$ cat src/rtl/trace_pkg.sv
// Shared types for the commit-trace monitor: FSM states, halt-cause encoding and trace entry layout.
// Entry fields are sized by TRACE_XLEN, which the top-level XLEN parameter is expected to match.
package trace_pkg;

   localparam int TRACE_XLEN = 32;

   typedef enum logic [1:0] {
      S_IDLE   = 2'd0,
      S_RUN    = 2'd1,
      S_HALTED = 2'd2
   } state_t;

   typedef enum logic [1:0] {
      CAUSE_NONE  = 2'd0,
      CAUSE_PC    = 2'd1,
      CAUSE_LIMIT = 2'd2,
      CAUSE_EXT   = 2'd3
   } cause_t;

   typedef struct packed {
      logic [TRACE_XLEN-1:0] pc;
      logic [31:0]           inst;
      logic [4:0]            rd;
      logic [TRACE_XLEN-1:0] wdata;
   } entry_t;

   // Instructions that do not write a register are recorded with rd = 0.
   function automatic entry_t make_entry(
      input logic [TRACE_XLEN-1:0] pc,
      input logic [31:0]           inst,
      input logic [4:0]            rd,
      input logic                  regwrite,
      input logic [TRACE_XLEN-1:0] wdata
   );
      entry_t e;
      e.pc    = pc;
      e.inst  = inst;
      e.rd    = regwrite ? rd : 5'd0;
      e.wdata = wdata;
      return e;
   endfunction

endpackage

$ cat src/rtl/commit_trace_monitor_ram.sv
// Trace storage: DEPTH entries, one write port and one registered read port (1-cycle read latency).
module trace_ram
   import trace_pkg::*;
#(
   parameter int DEPTH = 32,
   parameter int AW    = $clog2(DEPTH)
) (
   input  logic          clk,
   input  logic          we,
   input  logic [AW-1:0] waddr,
   input  entry_t        wdata,
   input  logic          re,
   input  logic [AW-1:0] raddr,
   output entry_t        rdata
);

   entry_t mem [DEPTH];

   // NOTE: the array and read register carry no reset; the top masks stale data with its own reset flops.
   always_ff @(posedge clk) begin
      if (we) mem[waddr] <= wdata;
      if (re) rdata <= mem[raddr];
   end

endmodule

$ cat src/rtl/commit_trace_monitor.sv
// Commit-trace and halt monitor: records MEM/WB retires into a first-N or last-N buffer and halts on PC match,
// cycle limit or external stop. Define TRACE_REGMIRROR_EN to add a shadow register file (reg_sel / reg_data).
module commit_trace_monitor
   import trace_pkg::*;
#(
   parameter int              XLEN       = 32,
   parameter int              DEPTH      = 32,
   parameter logic [XLEN-1:0] HALT_PC    = 32'h0000_0400,
   parameter int              MAX_CYCLES = 1000,
   parameter int              CNT_W      = 16
) (
   input  logic                     clk,
   input  logic                     rst,
   input  logic                     start,
   input  logic                     stop,
   input  logic                     clear,
   input  logic                     mode,
   input  logic [XLEN-1:0]          fetch_pc,
   input  logic                     wb_valid,
   input  logic [XLEN-1:0]          wb_pc,
   input  logic [31:0]              wb_inst,
   input  logic [4:0]               wb_rd,
   input  logic                     wb_regwrite,
   input  logic [XLEN-1:0]          wb_wdata,
   input  logic                     rd_req,
   input  logic [$clog2(DEPTH)-1:0] rd_idx,
   output logic                     rd_valid,
   output logic [XLEN-1:0]          rd_pc,
   output logic [31:0]              rd_inst,
   output logic [4:0]               rd_rd,
   output logic [XLEN-1:0]          rd_wdata,
   output logic [1:0]               state,
   output logic [1:0]               halt_cause,
   output logic [CNT_W-1:0]         cycle_count,
   output logic [CNT_W-1:0]         retire_count,
   output logic [$clog2(DEPTH):0]   trace_count,
   output logic                     overflow
`ifdef TRACE_REGMIRROR_EN
  ,input  logic [4:0]               reg_sel,
   output logic [XLEN-1:0]          reg_data
`endif
);

   localparam int AW = $clog2(DEPTH);
   localparam int CW = AW + 1;
   localparam logic [CW-1:0]    FULL_C  = CW'(DEPTH);
   localparam logic [CNT_W-1:0] LIMIT_C = CNT_W'(MAX_CYCLES - 1);

   state_t           state_q, next_state;
   cause_t           cause_q, next_cause;
   logic             mode_q;
   logic [AW-1:0]    wr_ptr;
   logic [CW-1:0]    count_q;
   logic [CNT_W-1:0] cyc_q, ret_q;
   logic             ovf_q;

   logic             run_active, retire, full, wr_en;
   logic             pc_hit, lim_hit;
   logic [AW-1:0]    oldest, rd_phys;
   logic             rd_in_range, rd_valid_q, rd_hit_q;
   entry_t           wr_entry, rd_entry;

   assign run_active = (state_q == S_RUN) && !start;
   assign retire     = run_active && wb_valid;
   assign full       = (count_q == FULL_C);
   assign wr_en      = retire && (mode_q || !full);
   assign pc_hit     = (fetch_pc == HALT_PC);
   assign lim_hit    = (MAX_CYCLES != 0) && (cyc_q == LIMIT_C);
   assign wr_entry   = make_entry(wb_pc, wb_inst, wb_rd, wb_regwrite, wb_wdata);

   // NOTE: every always_comb output gets a default first so no path can infer a latch.
   always_comb begin
      next_state = state_q;
      next_cause = cause_q;
      if (start) begin
         next_state = S_RUN;
         next_cause = CAUSE_NONE;
      end else begin
         case (state_q)
            S_RUN: begin
               if (pc_hit || lim_hit || stop) next_state = S_HALTED;
               if (pc_hit)       next_cause = CAUSE_PC;
               else if (lim_hit) next_cause = CAUSE_LIMIT;
               else if (stop)    next_cause = CAUSE_EXT;
            end
            S_HALTED: if (clear) next_state = S_IDLE;
            default: ;
         endcase
      end
   end

   // NOTE: sequential state uses non-blocking assignments so all flops update from pre-edge values.
   always_ff @(posedge clk) begin
      if (rst) begin
         state_q <= S_IDLE;
         cause_q <= CAUSE_NONE;
      end else begin
         state_q <= next_state;
         cause_q <= next_cause;
      end
   end

   // Counters, capture pointer and overflow; the halting cycle still counts and captures.
   always_ff @(posedge clk) begin
      if (rst) begin
         mode_q  <= 1'b0;
         wr_ptr  <= '0;
         count_q <= '0;
         cyc_q   <= '0;
         ret_q   <= '0;
         ovf_q   <= 1'b0;
      end else if (start) begin
         mode_q  <= mode;
         wr_ptr  <= '0;
         count_q <= '0;
         cyc_q   <= '0;
         ret_q   <= '0;
         ovf_q   <= 1'b0;
      end else if (state_q == S_RUN) begin
         if (cyc_q != '1) cyc_q <= cyc_q + 1'b1;
         if (wb_valid) begin
            if (ret_q != '1) ret_q <= ret_q + 1'b1;
            if (full) ovf_q <= 1'b1;
            else      count_q <= count_q + 1'b1;
            if (wr_en) wr_ptr <= wr_ptr + 1'b1;
         end
      end
   end

   // Logical index 0 is the oldest entry: the write pointer once a circular buffer has wrapped.
   assign oldest      = (mode_q && full) ? wr_ptr : '0;
   assign rd_phys     = oldest + rd_idx;
   assign rd_in_range = ({1'b0, rd_idx} < count_q);

   trace_ram #(.DEPTH(DEPTH), .AW(AW)) u_ram (
      .clk   (clk),
      .we    (wr_en),
      .waddr (wr_ptr),
      .wdata (wr_entry),
      .re    (rd_req),
      .raddr (rd_phys),
      .rdata (rd_entry)
   );

   always_ff @(posedge clk) begin
      if (rst) begin
         rd_valid_q <= 1'b0;
         rd_hit_q   <= 1'b0;
      end else begin
         rd_valid_q <= rd_req;
         rd_hit_q   <= rd_req && rd_in_range;
      end
   end

   assign rd_valid     = rd_valid_q;
   assign rd_pc        = rd_hit_q ? rd_entry.pc    : '0;
   assign rd_inst      = rd_hit_q ? rd_entry.inst  : '0;
   assign rd_rd        = rd_hit_q ? rd_entry.rd    : '0;
   assign rd_wdata     = rd_hit_q ? rd_entry.wdata : '0;
   assign state        = state_q;
   assign halt_cause   = cause_q;
   assign cycle_count  = cyc_q;
   assign retire_count = ret_q;
   assign trace_count  = count_q;
   assign overflow     = ovf_q;

`ifdef TRACE_REGMIRROR_EN
   logic [XLEN-1:0] mirror_q [32];

   always_ff @(posedge clk) begin
      if (rst || start) begin
         for (int i = 0; i < 32; i++) mirror_q[i] <= '0;
      end else if (retire && wb_regwrite && (wb_rd != 5'd0)) begin
         mirror_q[wb_rd] <= wb_wdata;
      end
   end

   assign reg_data = (reg_sel == 5'd0) ? '0 : mirror_q[reg_sel];
`else
   // Register mirror not built: no shadow storage, no extra ports.
`endif

endmodule

$ cat config.mk
export PLATFORM = ihp-sg13g2
export DESIGN_NAME = commit_trace_monitor
export DESIGN_NICKNAME = d
export VERILOG_FILES = /design/src/rtl/trace_pkg.sv /design/src/rtl/commit_trace_monitor_ram.sv /design/src/rtl/commit_trace_monitor.sv
export SDC_FILE = /design/constraint.sdc
export NUM_CORES = 2
export LEC_CHECK = 0
export BUFFER_PORTS_ARGS = -buffer_cell sg13g2_buf_1
export CAP_MARGIN = 5
export CORE_MARGIN = 20
export CORE_UTILIZATION = 35
export DETAILED_ROUTE_END_ITERATION = 7
export GPL_ROUTABILITY_DRIVEN = 0
export GPL_TIMING_DRIVEN = 0
export PLACE_DENSITY = 0.56
export SLEW_MARGIN = 20
export SYNTH_ARGS = -nofsm -noshare
export SYNTH_HDL_FRONTEND = slang
export SYNTH_HIERARCHICAL = 1
export SYNTH_SLANG_ARGS = --single-unit
$ cat constraint.sdc
create_clock -name clk -period 6.1 [get_ports clk]
set_input_delay 0.305 -clock clk [delete_from_list [all_inputs] [get_ports clk]]
set_output_delay 0.305 -clock clk [all_outputs]
set_load 0.01 [all_outputs]
$ cat ihp-sg13g2_excerpts/config.mk
# Some lines of ihp-sg13g2/config.mk
# A value set with ?= is a default, which the design's own settings replace.
export DONT_USE_CELLS += \
sg13g2_lgcp_1 \
sg13g2_sighold \
sg13g2_slgcp_1 \
sg13g2_dfrbp_2
export MIN_ROUTING_LAYER    ?= Metal2
export MAX_ROUTING_LAYER    ?= Metal5
$ cat ihp-sg13g2_excerpts/tech.lef
# Some lines of ihp-sg13g2/lef/sg13g2_tech.lef
LAYER Metal1
  TYPE ROUTING ;
  DIRECTION HORIZONTAL ;
  PITCH 0.42 ;
  WIDTH 0.16 ;
END Metal1
LAYER Metal2
  TYPE ROUTING ;
  DIRECTION VERTICAL ;
  PITCH 0.48 ;
  WIDTH 0.20 ;
END Metal2
LAYER Metal3
  TYPE ROUTING ;
  DIRECTION HORIZONTAL ;
  PITCH 0.42 ;
  WIDTH 0.20 ;
END Metal3
LAYER Metal4
  TYPE ROUTING ;
  DIRECTION VERTICAL ;
  PITCH 0.48 ;
  WIDTH 0.20 ;
END Metal4
LAYER Metal5
  TYPE ROUTING ;
  DIRECTION HORIZONTAL ;
  PITCH 0.42 ;
  WIDTH 0.20 ;
END Metal5
# Some lines of ihp-sg13g2/lef/sg13g2_stdcell.lef
SITE CoreSite
  CLASS CORE ;
  SIZE 0.48 BY 3.78 ;
END CoreSite
$ cat ihp-sg13g2_excerpts/setRC.tcl
# Some lines of ihp-sg13g2/setRC.tcl
# kohm/um and pF/um, for estimates until the routed wires are extracted.
set_layer_rc -layer Metal2 -resistance 2.53519E-03 -capacitance 1.69121E-04
set_layer_rc -layer Metal3 -resistance 1.54329E-03 -capacitance 1.82832E-04
set_layer_rc -layer Metal4 -resistance 6.31424E-04 -capacitance 1.66454E-04
set_layer_rc -layer Metal5 -resistance 6.84051E-04 -capacitance 8.57431E-05
set_wire_rc -signal -resistance 2.07259E-03 -capacitance 1.73072E-04
set_wire_rc -clock -resistance 2.48603E-03 -capacitance 1.44812E-04
$ cat ihp-sg13g2_excerpts/cells.lib
/* Excerpt of the cell library that the flow read, with its values unchanged. Cells: for some kinds
   of gate, the type with the most total area after synthesis. Some cells of the worst setup path
   after layout are included. Delay tables are given for some arcs of that path, cut to the rows and
   columns near its slews and loads. Where several tables fit an arc's edges, the slowest sets its
   delay; tables that set no delay on this path are left out. Everything else is left out. */
/* ihp-sg13g2/lib/sg13g2_stdcell_typ_1p20V_25C.lib */
library (sg13g2_stdcell_typ_1p20V_25C) {
  delay_model : table_lookup;
  capacitive_load_unit (1,pf);
  leakage_power_unit : "1pW";
  time_unit : "1ns";
  voltage_unit : "1V";
  nom_temperature : 25;
  nom_voltage : 1.2;
  operating_conditions (sg13g2_stdcell_typ_1p20V_25C) {
    process : 1;
    temperature : 25;
    voltage : 1.2;
  }
  lu_table_template (TIMING_DELAY_7x7ds1) {
    variable_1 : input_net_transition;
    variable_2 : total_output_net_capacitance;
  }
  cell (sg13g2_a22oi_1) {
    area : 10.8486;
    pin (Y) {
      direction : "output";
      function : "!((A1*A2)+(B1*B2))";
      max_capacitance : 0.3;
      timing () {
        related_pin : "B2";
        timing_sense : negative_unate;
        timing_type : combinational;
        when : "(A1 * !A2)";
        cell_rise (TIMING_DELAY_7x7ds1) {
          index_1 ("0.174, 0.3294, 0.6408");
          index_2 ("0.001, 0.0234");
          values ( \
            "0.0944001, 0.250369", \
            "0.118289, 0.310258", \
            "0.150558, 0.4019" \
          );
        }
      }
    }
    pin (A1) {
      direction : "input";
      capacitance : 0.00310361;
      rise_capacitance : 0.00308057;
      fall_capacitance : 0.00312665;
    }
    pin (A2) {
      direction : "input";
      capacitance : 0.00309569;
      rise_capacitance : 0.00314706;
      fall_capacitance : 0.00304433;
    }
    pin (B1) {
      direction : "input";
      capacitance : 0.00303787;
      rise_capacitance : 0.00317505;
      fall_capacitance : 0.0029007;
    }
    pin (B2) {
      direction : "input";
      capacitance : 0.00301539;
      rise_capacitance : 0.00307879;
      fall_capacitance : 0.002952;
    }
  }
  cell (sg13g2_buf_1) {
    area : 7.2576;
    pin (X) {
      direction : "output";
      function : "A";
      max_capacitance : 0.3;
      timing () {
        related_pin : "A";
        timing_sense : positive_unate;
        timing_type : combinational;
        cell_rise (TIMING_DELAY_7x7ds1) {
          index_1 ("0.0186, 0.0966, 0.174");
          index_2 ("0.0648, 0.108, 0.18, 0.3");
          values ( \
            "0.230819, 0.350969, 0.551218, 0.884669", \
            "0.26469, 0.385024, 0.585176, 0.91895", \
            "0.286279, 0.406452, 0.606907, 0.940268" \
          );
        }
      }
    }
    pin (A) {
      direction : "input";
      capacitance : 0.00226339;
      rise_capacitance : 0.00229273;
      fall_capacitance : 0.00223405;
    }
  }
  cell (sg13g2_buf_8) {
    area : 23.5872;
    cell_leakage_power : 692.69;
    pin (X) {
      direction : "output";
      function : "A";
      max_capacitance : 2.4;
    }
    pin (A) {
      direction : "input";
      capacitance : 0.00856578;
      rise_capacitance : 0.00870885;
      fall_capacitance : 0.00842272;
    }
  }
  cell (sg13g2_dfrbpq_1) {
    area : 48.9888;
    cell_leakage_power : 510.516;
    pin (Q) {
      direction : "output";
      function : "IQ";
      max_capacitance : 0.3;
    }
    pin (CLK) {
      direction : "input";
      capacitance : 0.00276968;
      rise_capacitance : 0.00296935;
      fall_capacitance : 0.00253673;
    }
    pin (D) {
      direction : "input";
      capacitance : 0.00141962;
      rise_capacitance : 0.00140953;
      fall_capacitance : 0.00142972;
    }
    pin (RESET_B) {
      direction : "input";
      capacitance : 0.00508666;
      rise_capacitance : 0.00509659;
      fall_capacitance : 0.00507838;
    }
    ff (IQ,IQN) {
      clear : "RESET_B'";
      clocked_on : "CLK";
      next_state : "D";
    }
  }
  cell (sg13g2_mux2_1) {
    area : 18.144;
    cell_leakage_power : 246.339;
    pin (X) {
      direction : "output";
      function : "(!S*A0)+(S*A1)";
      max_capacitance : 0.3;
    }
    pin (A0) {
      direction : "input";
      capacitance : 0.00278055;
      rise_capacitance : 0.00282301;
      fall_capacitance : 0.00273808;
    }
    pin (A1) {
      direction : "input";
      capacitance : 0.00288461;
      rise_capacitance : 0.0029269;
      fall_capacitance : 0.00284232;
    }
    pin (S) {
      direction : "input";
      capacitance : 0.00505031;
      rise_capacitance : 0.00509659;
      fall_capacitance : 0.00500403;
    }
  }
  cell (sg13g2_nand3_1) {
    area : 9.072;
    pin (Y) {
      direction : "output";
      function : "!(A*B*C)";
      max_capacitance : 0.3;
      timing () {
        related_pin : "B";
        timing_sense : negative_unate;
        timing_type : combinational;
        cell_fall (TIMING_DELAY_7x7ds1) {
          index_1 ("0.0966, 0.174, 0.3294");
          index_2 ("0.001, 0.0234, 0.039");
          values ( \
            "0.0793009, 0.223065, 0.316535", \
            "0.0964369, 0.254611, 0.349713", \
            "0.119542, 0.308527, 0.411013" \
          );
        }
      }
    }
    pin (A) {
      direction : "input";
      capacitance : 0.00287977;
      rise_capacitance : 0.00291574;
      fall_capacitance : 0.0028438;
    }
    pin (B) {
      direction : "input";
      capacitance : 0.00300949;
      rise_capacitance : 0.00311491;
      fall_capacitance : 0.00290407;
    }
    pin (C) {
      direction : "input";
      capacitance : 0.00297917;
      rise_capacitance : 0.00310025;
      fall_capacitance : 0.00285809;
    }
  }
  cell (sg13g2_nor2_1) {
    area : 7.2576;
    pin (Y) {
      direction : "output";
      function : "!(A+B)";
      max_capacitance : 0.3;
      timing () {
        related_pin : "A";
        timing_sense : negative_unate;
        timing_type : combinational;
        cell_rise (TIMING_DELAY_7x7ds1) {
          index_1 ("0.0186, 0.0966");
          index_2 ("0.001, 0.0234");
          values ( \
            "0.0419479, 0.172917", \
            "0.0656106, 0.20404" \
          );
        }
      }
    }
    pin (A) {
      direction : "input";
      capacitance : 0.00304068;
      rise_capacitance : 0.00301218;
      fall_capacitance : 0.00306918;
    }
    pin (B) {
      direction : "input";
      capacitance : 0.00291906;
      rise_capacitance : 0.00299277;
      fall_capacitance : 0.00284534;
    }
  }
}
== Cells and area after synthesis, for the excerpt's cell types ==
Instances and area
  dfrbpq_1: number 3384, area 165778.1 µm²
  mux2_1: number 3359, area 60945.7 µm²
  buf_8: number 339, area 7996.1 µm²
  buf_1: number 448, area 3251.4 µm²
  nor2_1: number 199, area 1444.3 µm²
  a22oi_1: number 123, area 1334.4 µm²
  nand3_1: number 48, area 435.5 µm²
  other types (32): number 2357, area 47472.0 µm²
  all cells: number 10257, area 288657.3 µm²

== Worst setup path after layout, arc by arc ==
Loads are pin plus wire capacitance. Wire resistance can move a delay away from a plain table lookup.
Start of the path
  path kind: register -> register
  launch clock arrival: 0.5538 ns
Arcs
  dfrbpq_1: timing arc CLK -> Q, edge in and out rise -> fall, input wire delay 0.0000 ns, input transition 0.0278 ns, output load 0.0077 pF, arc delay 0.1750 ns
  buf_2: timing arc A -> X, edge in and out fall -> fall, input wire delay 0.0001 ns, input transition 0.0325 ns, output load 0.0376 pF, arc delay 0.1165 ns
  or4_1: timing arc B -> X, edge in and out fall -> fall, input wire delay 0.0006 ns, input transition 0.0698 ns, output load 0.0037 pF, arc delay 0.2092 ns
  buf_2: timing arc A -> X, edge in and out fall -> fall, input wire delay 0.0000 ns, input transition 0.0436 ns, output load 0.0216 pF, arc delay 0.1004 ns
  or2_1: timing arc A -> X, edge in and out fall -> fall, input wire delay 0.0002 ns, input transition 0.0452 ns, output load 0.0025 pF, arc delay 0.1071 ns
  buf_1: timing arc A -> X, edge in and out fall -> fall, input wire delay 0.0000 ns, input transition 0.0298 ns, output load 0.0220 pF, arc delay 0.1092 ns
  nor2_1: timing arc A -> Y, edge in and out fall -> rise, input wire delay 0.0003 ns, input transition 0.0762 ns, output load 0.0062 pF, arc delay 0.0912 ns
  xnor2_1: timing arc B -> Y, edge in and out rise -> rise, input wire delay 0.0000 ns, input transition 0.0721 ns, output load 0.0749 pF, arc delay 0.4976 ns
  buf_8: timing arc A -> X, edge in and out rise -> rise, input wire delay 0.0083 ns, input transition 0.6306 ns, output load 0.0320 pF, arc delay 0.2161 ns
  buf_8: timing arc A -> X, edge in and out rise -> rise, input wire delay 0.0004 ns, input transition 0.0535 ns, output load 0.0525 pF, arc delay 0.0923 ns
  buf_1: timing arc A -> X, edge in and out rise -> rise, input wire delay 0.0003 ns, input transition 0.0392 ns, output load 0.0790 pF, arc delay 0.2767 ns
  buf_8: timing arc A -> X, edge in and out rise -> rise, input wire delay 0.0053 ns, input transition 0.3252 ns, output load 0.0632 pF, arc delay 0.1784 ns
  buf_1: timing arc A -> X, edge in and out rise -> rise, input wire delay 0.0013 ns, input transition 0.0545 ns, output load 0.1855 pF, arc delay 0.5766 ns
  buf_8: timing arc A -> X, edge in and out rise -> rise, input wire delay 0.0101 ns, input transition 0.7532 ns, output load 0.0940 pF, arc delay 0.2603 ns
  buf_2: timing arc A -> X, edge in and out rise -> rise, input wire delay 0.0023 ns, input transition 0.0800 ns, output load 0.2379 pF, arc delay 0.4035 ns
  buf_8: timing arc A -> X, edge in and out rise -> rise, input wire delay 0.0228 ns, input transition 0.4901 ns, output load 0.1046 pF, arc delay 0.2227 ns
  buf_1: timing arc A -> X, edge in and out rise -> rise, input wire delay 0.0017 ns, input transition 0.0784 ns, output load 0.1679 pF, arc delay 0.5401 ns
  buf_8: timing arc A -> X, edge in and out rise -> rise, input wire delay 0.0025 ns, input transition 0.6820 ns, output load 0.0974 pF, arc delay 0.2493 ns
  buf_1: timing arc A -> X, edge in and out rise -> rise, input wire delay 0.0062 ns, input transition 0.0826 ns, output load 0.1828 pF, arc delay 0.5803 ns
  nor2_1: timing arc A -> Y, edge in and out rise -> fall, input wire delay 0.0071 ns, input transition 0.7423 ns, output load 0.0761 pF, arc delay 0.5294 ns
  a22oi_1: timing arc B2 -> Y, edge in and out fall -> rise, input wire delay 0.0044 ns, input transition 0.3876 ns, output load 0.0048 pF, arc delay 0.1584 ns
  nand3_1: timing arc B -> Y, edge in and out rise -> fall, input wire delay 0.0000 ns, input transition 0.1277 ns, output load 0.0018 pF, arc delay 0.0913 ns
At the end point
  arrival: 6.4092 ns
  required time: 6.5192 ns
  setup slack: 0.1100 ns

==> results.yml <==
run_status:
  status: "finished, violations left"
  failed_checks: "max-capacitance violations, max-fanout violations"
global_routing:
  grt_pass1_vias: 103300
  antenna_found_initial: 109
  grt_max_degree: 17
  grt_pass1_wl_um: 1301000
  grt-ovfl-total: 0
  grt_usage_pct: 14.40
timing:
  rsz0062_at_grt: "false"
  fin_crit_ns: 5.990
  relSlewSlack_pct: 50.39
  fmax_mhz: 166.9
  hold_violations: 0
  clock_skew_ns: 0.02335
  worst_pin_slew_ns: 1.244
  slew_violations: 0
  finalSetupViolations: 0
  fanout_violations: 10
  period_share_pct: 98.20
critical_path:
  crit_fanout: 8
  critical_path.cell_chain: "buf_2 -> or4_1 -> buf_2 -> or2_1 -> buf_1 -> nor2_1 -> xnor2_1 -> buf_8 -> buf_8 -> buf_1 -> buf_8 -> buf_1 -> buf_8 -> buf_2 -> buf_8 -> buf_1 -> buf_8 -> buf_1 -> nor2_1 -> a22oi_1 -> nand3_1"
  criticalPathCategory: "reg -> reg"
  critPathMostFrequentCell: "buf_8"
  slowest_stage: "buf_1"
  cp_slowest_stage_delay_ns: 0.58
  worstPathRequired_ns: 6.52
  critPathArrivalTime_ns: 6.41
  cp-end-kind: "flop"
  r2r_slack_ns: 0.11
  path_delay_family: "buffers and inverters"
  startpoint_type: "flop"
  crit_buf_inv: 14
hold_path:
  min_path_type: "in -> reg"
floorplan:
  start_util_pct: 35.20
  die_x_um: 948.2
  nWellTaps: 0
  die-area_um2: 899000
  die_h_um: 948.2
  io_pins: 292
  fp-row-count: 239
  core-area_um2: 820000
drt:
  drt_pre_antenna_iters: 5
  dr_total_vias: 104300
  drt_wl_total_um: 1045000
  final_antenna_net_count: 0
  drcViolationCount: 0
  first_iter_violations: 10020
  wl_per_cell_um: 67.55
  drt-vias-per-instance: 6.743
logic_synthesis:
  avgSynthCellArea_um2: 28.14
  syn_inst: 10260
  synth-seq-area-share_pct: 57.43
  yosysWarningCount: 4
  yosysTopAreaCellShare_pct: 57.43
  synth-seq-cells: 3384
  synthesis.area_um2: 288700
  yosysTopAreaCell: "dfrbpq_1"
  netlist-cell-type-count: 39
  ys_top_cells_by_area: "dfrbpq_1 (57%), mux2_1 (21%), mux4_1 (10%)"
clock_tree:
  h-tree-depth: 6
  clk_latency_ns: 0.55
  cts_buffers: 493
  clk_pin_slew_ns: 0.03
  clock_sinks: 3384
  clockBufferDepth: 4
  cts_setup_buffers: 0
  clockRootBuffer: "buf_16"
  cts_tree: "done"
power_and_ir_drop:
  pwr-share-seq_pct: 57.7
  p_clk_share_pct: 36.8
  p_sw_share_pct: 17.09
  p_per_area_nw_per_um2: 152.2
  p_int_mw: 43.82
  switching_power_mw: 9.040
  ir_worst_vdd_uv: 5235
  p_leak_nw: 31970
  share_comb_of_total_power_pct: 5.5
cells_and_area:
  num-nets-final: 15540
  syn_to_final_growth_pct: 20.35
  final_cell_mix: "dfrbpq_1 (3384), tiehi (3384), mux2_1 (3359), buf_1 (1571), mux4_1 (777)"
  drive_gt1_share_pct: 8.324
  stdcell_count: 15470
  fill_cells: 46500
  final_util_pct: 42.37
run:
  maxCapViolCount: 1
place:
  placedCellCount: 14780
  io_buffers: 194
  dp_hpwl_um: 825400
## power groups by stage
stage          clock [mW]  combinational [mW]  sequential [mW]
6_report             19.5                2.91             30.5
5_1_grt              20.1                3.03             30.5
4_1_cts              19.3                2.83             30.5
3_5_place_dp            0                2.77             30.8
3_3_place_gp            0                2.48             30.8
2_1_floorplan           0                1.50             30.7
## state kept, by name, indices dropped and copies added, names as in the netlist
| name | cells |
|---|---|
| cycle_count | 16 |
| halt_cause | 2 |
| mode_q | 1 |
| overflow | 1 |
| rd_hit_q | 1 |
| rd_valid | 1 |
| retire_count | 16 |
| state | 2 |
| trace_count | 6 |
| u_ram/mem | 3232 |
| u_ram/rdata | 101 |
| wr_ptr | 5 |
## final timing paths
| kind | from | cells after the start | to |
|---|---|---|---|
| max | trace_count[2] | 21 | u_ram/rdata[16] |
| min | wb_rd[2] | 4 | u_ram/mem[11][34] |
| max reg2reg | trace_count[2] | 21 | u_ram/rdata[16] |
| min reg2reg | u_ram/rdata[62] | 2 | u_ram/rdata[62] |
## cell usage after synthesis (all sizes together)
library cell and instances:
o21ai 273, a21o 4, a21oi 100, tiehi 2
inv 58, nor2 201, dfrbpq 3384, or3 48
mux2 3359, a221oi 26, and3 5, or2 114
and2 127, nor2b 29, xor2 15, nand3 48
a22oi 123, buf 1182, nor4 88, nand2b 89
mux4 777, nand4 22, nor3 51, xnor2 16
or4 2, nand2 76, nand3b 29, and4 9
## routing by layer
layer / GRT usage (%) / vias to the layer above / routed length (um) / part of all wire, %
Metal1: - / 48080 / - / -
Metal2: 30.42 / 51240 / 462200 / 44
Metal3: 25.55 / 4594 / 504300 / 48
Metal4: 1.620 / 416 / 66870 / 6.4
Metal5: 0.4305 / - / 11840 / 1.1
## cells by family (layout without fill, tap and decap cells)
group	Yosys count	count (layout)	share of synthesized area, %
multiplexers	4136	4136	31.37
XOR/XNOR	31	31	0.1559
other	2	3443	0.005029
flip-flops	3384	3384	57.43
AO/OA/AOI/OAI	526	526	1.783
AND/OR/NAND/NOR	938	938	2.991
buffers and inverters	1240	3014	6.264
## stage by stage
| stage | setup slack [ns] | total power, mW | area (um2) | setup TNS [ns] | hold slack [ns] |
|---|---|---|---|---|---|
| 2_1_floorplan | 4.034 | 32.21 | 313200 | 0 | 0.2715 |
| 5_1_grt | 0.02495 | 53.61 | 347100 | 0 | 0.07340 |
| 4_1_cts | 0.2741 | 52.60 | 347100 | 0 | 0.03759 |
| 6_report | 0.1100 | 52.89 | 347400 | 0 | 0.2186 |
| 3_5_place_dp | -0.05081 | 33.52 | 321700 | -0.1230 | 0.2843 |
| 3_3_place_gp | 2.120 | 33.23 | 314600 | 0 | 0.2833 |
## timing repair
item / CTS / global route
hold buffers: 114 / 0
hold endpoints to repair: 778 / 0
gates resized for setup: 1 / 1
endpoints found under the setup margin: 3 / 1
gates cloned: 0 / 0
## worst min-delay path, delay by kind of cell
family / cells / cell delay, ns
multiplexers: 1 / 0.13
AND/OR/NAND/NOR: 1 / 0.09
buffers and inverters: 2 / 0.18
## area by class of cell
cell class | instances | area [um2] | area share, %
antenna | 59 | 321.1 | 0.09244
buffer | 1182 | 17760 | 5.113
clock buffer | 518 | 23500 | 6.763
clock inverter | 2 | 10.89 | 0.003134
inverter | 58 | 317.5 | 0.09139
multi-input combinational | 5631 | 104800 | 30.16
sequential | 3384 | 165800 | 47.72
tie | 3384 | 24560 | 7.069
timing repair buffer | 1254 | 10380 | 2.989
Note: power is estimated with default switching activity, not from simulation.
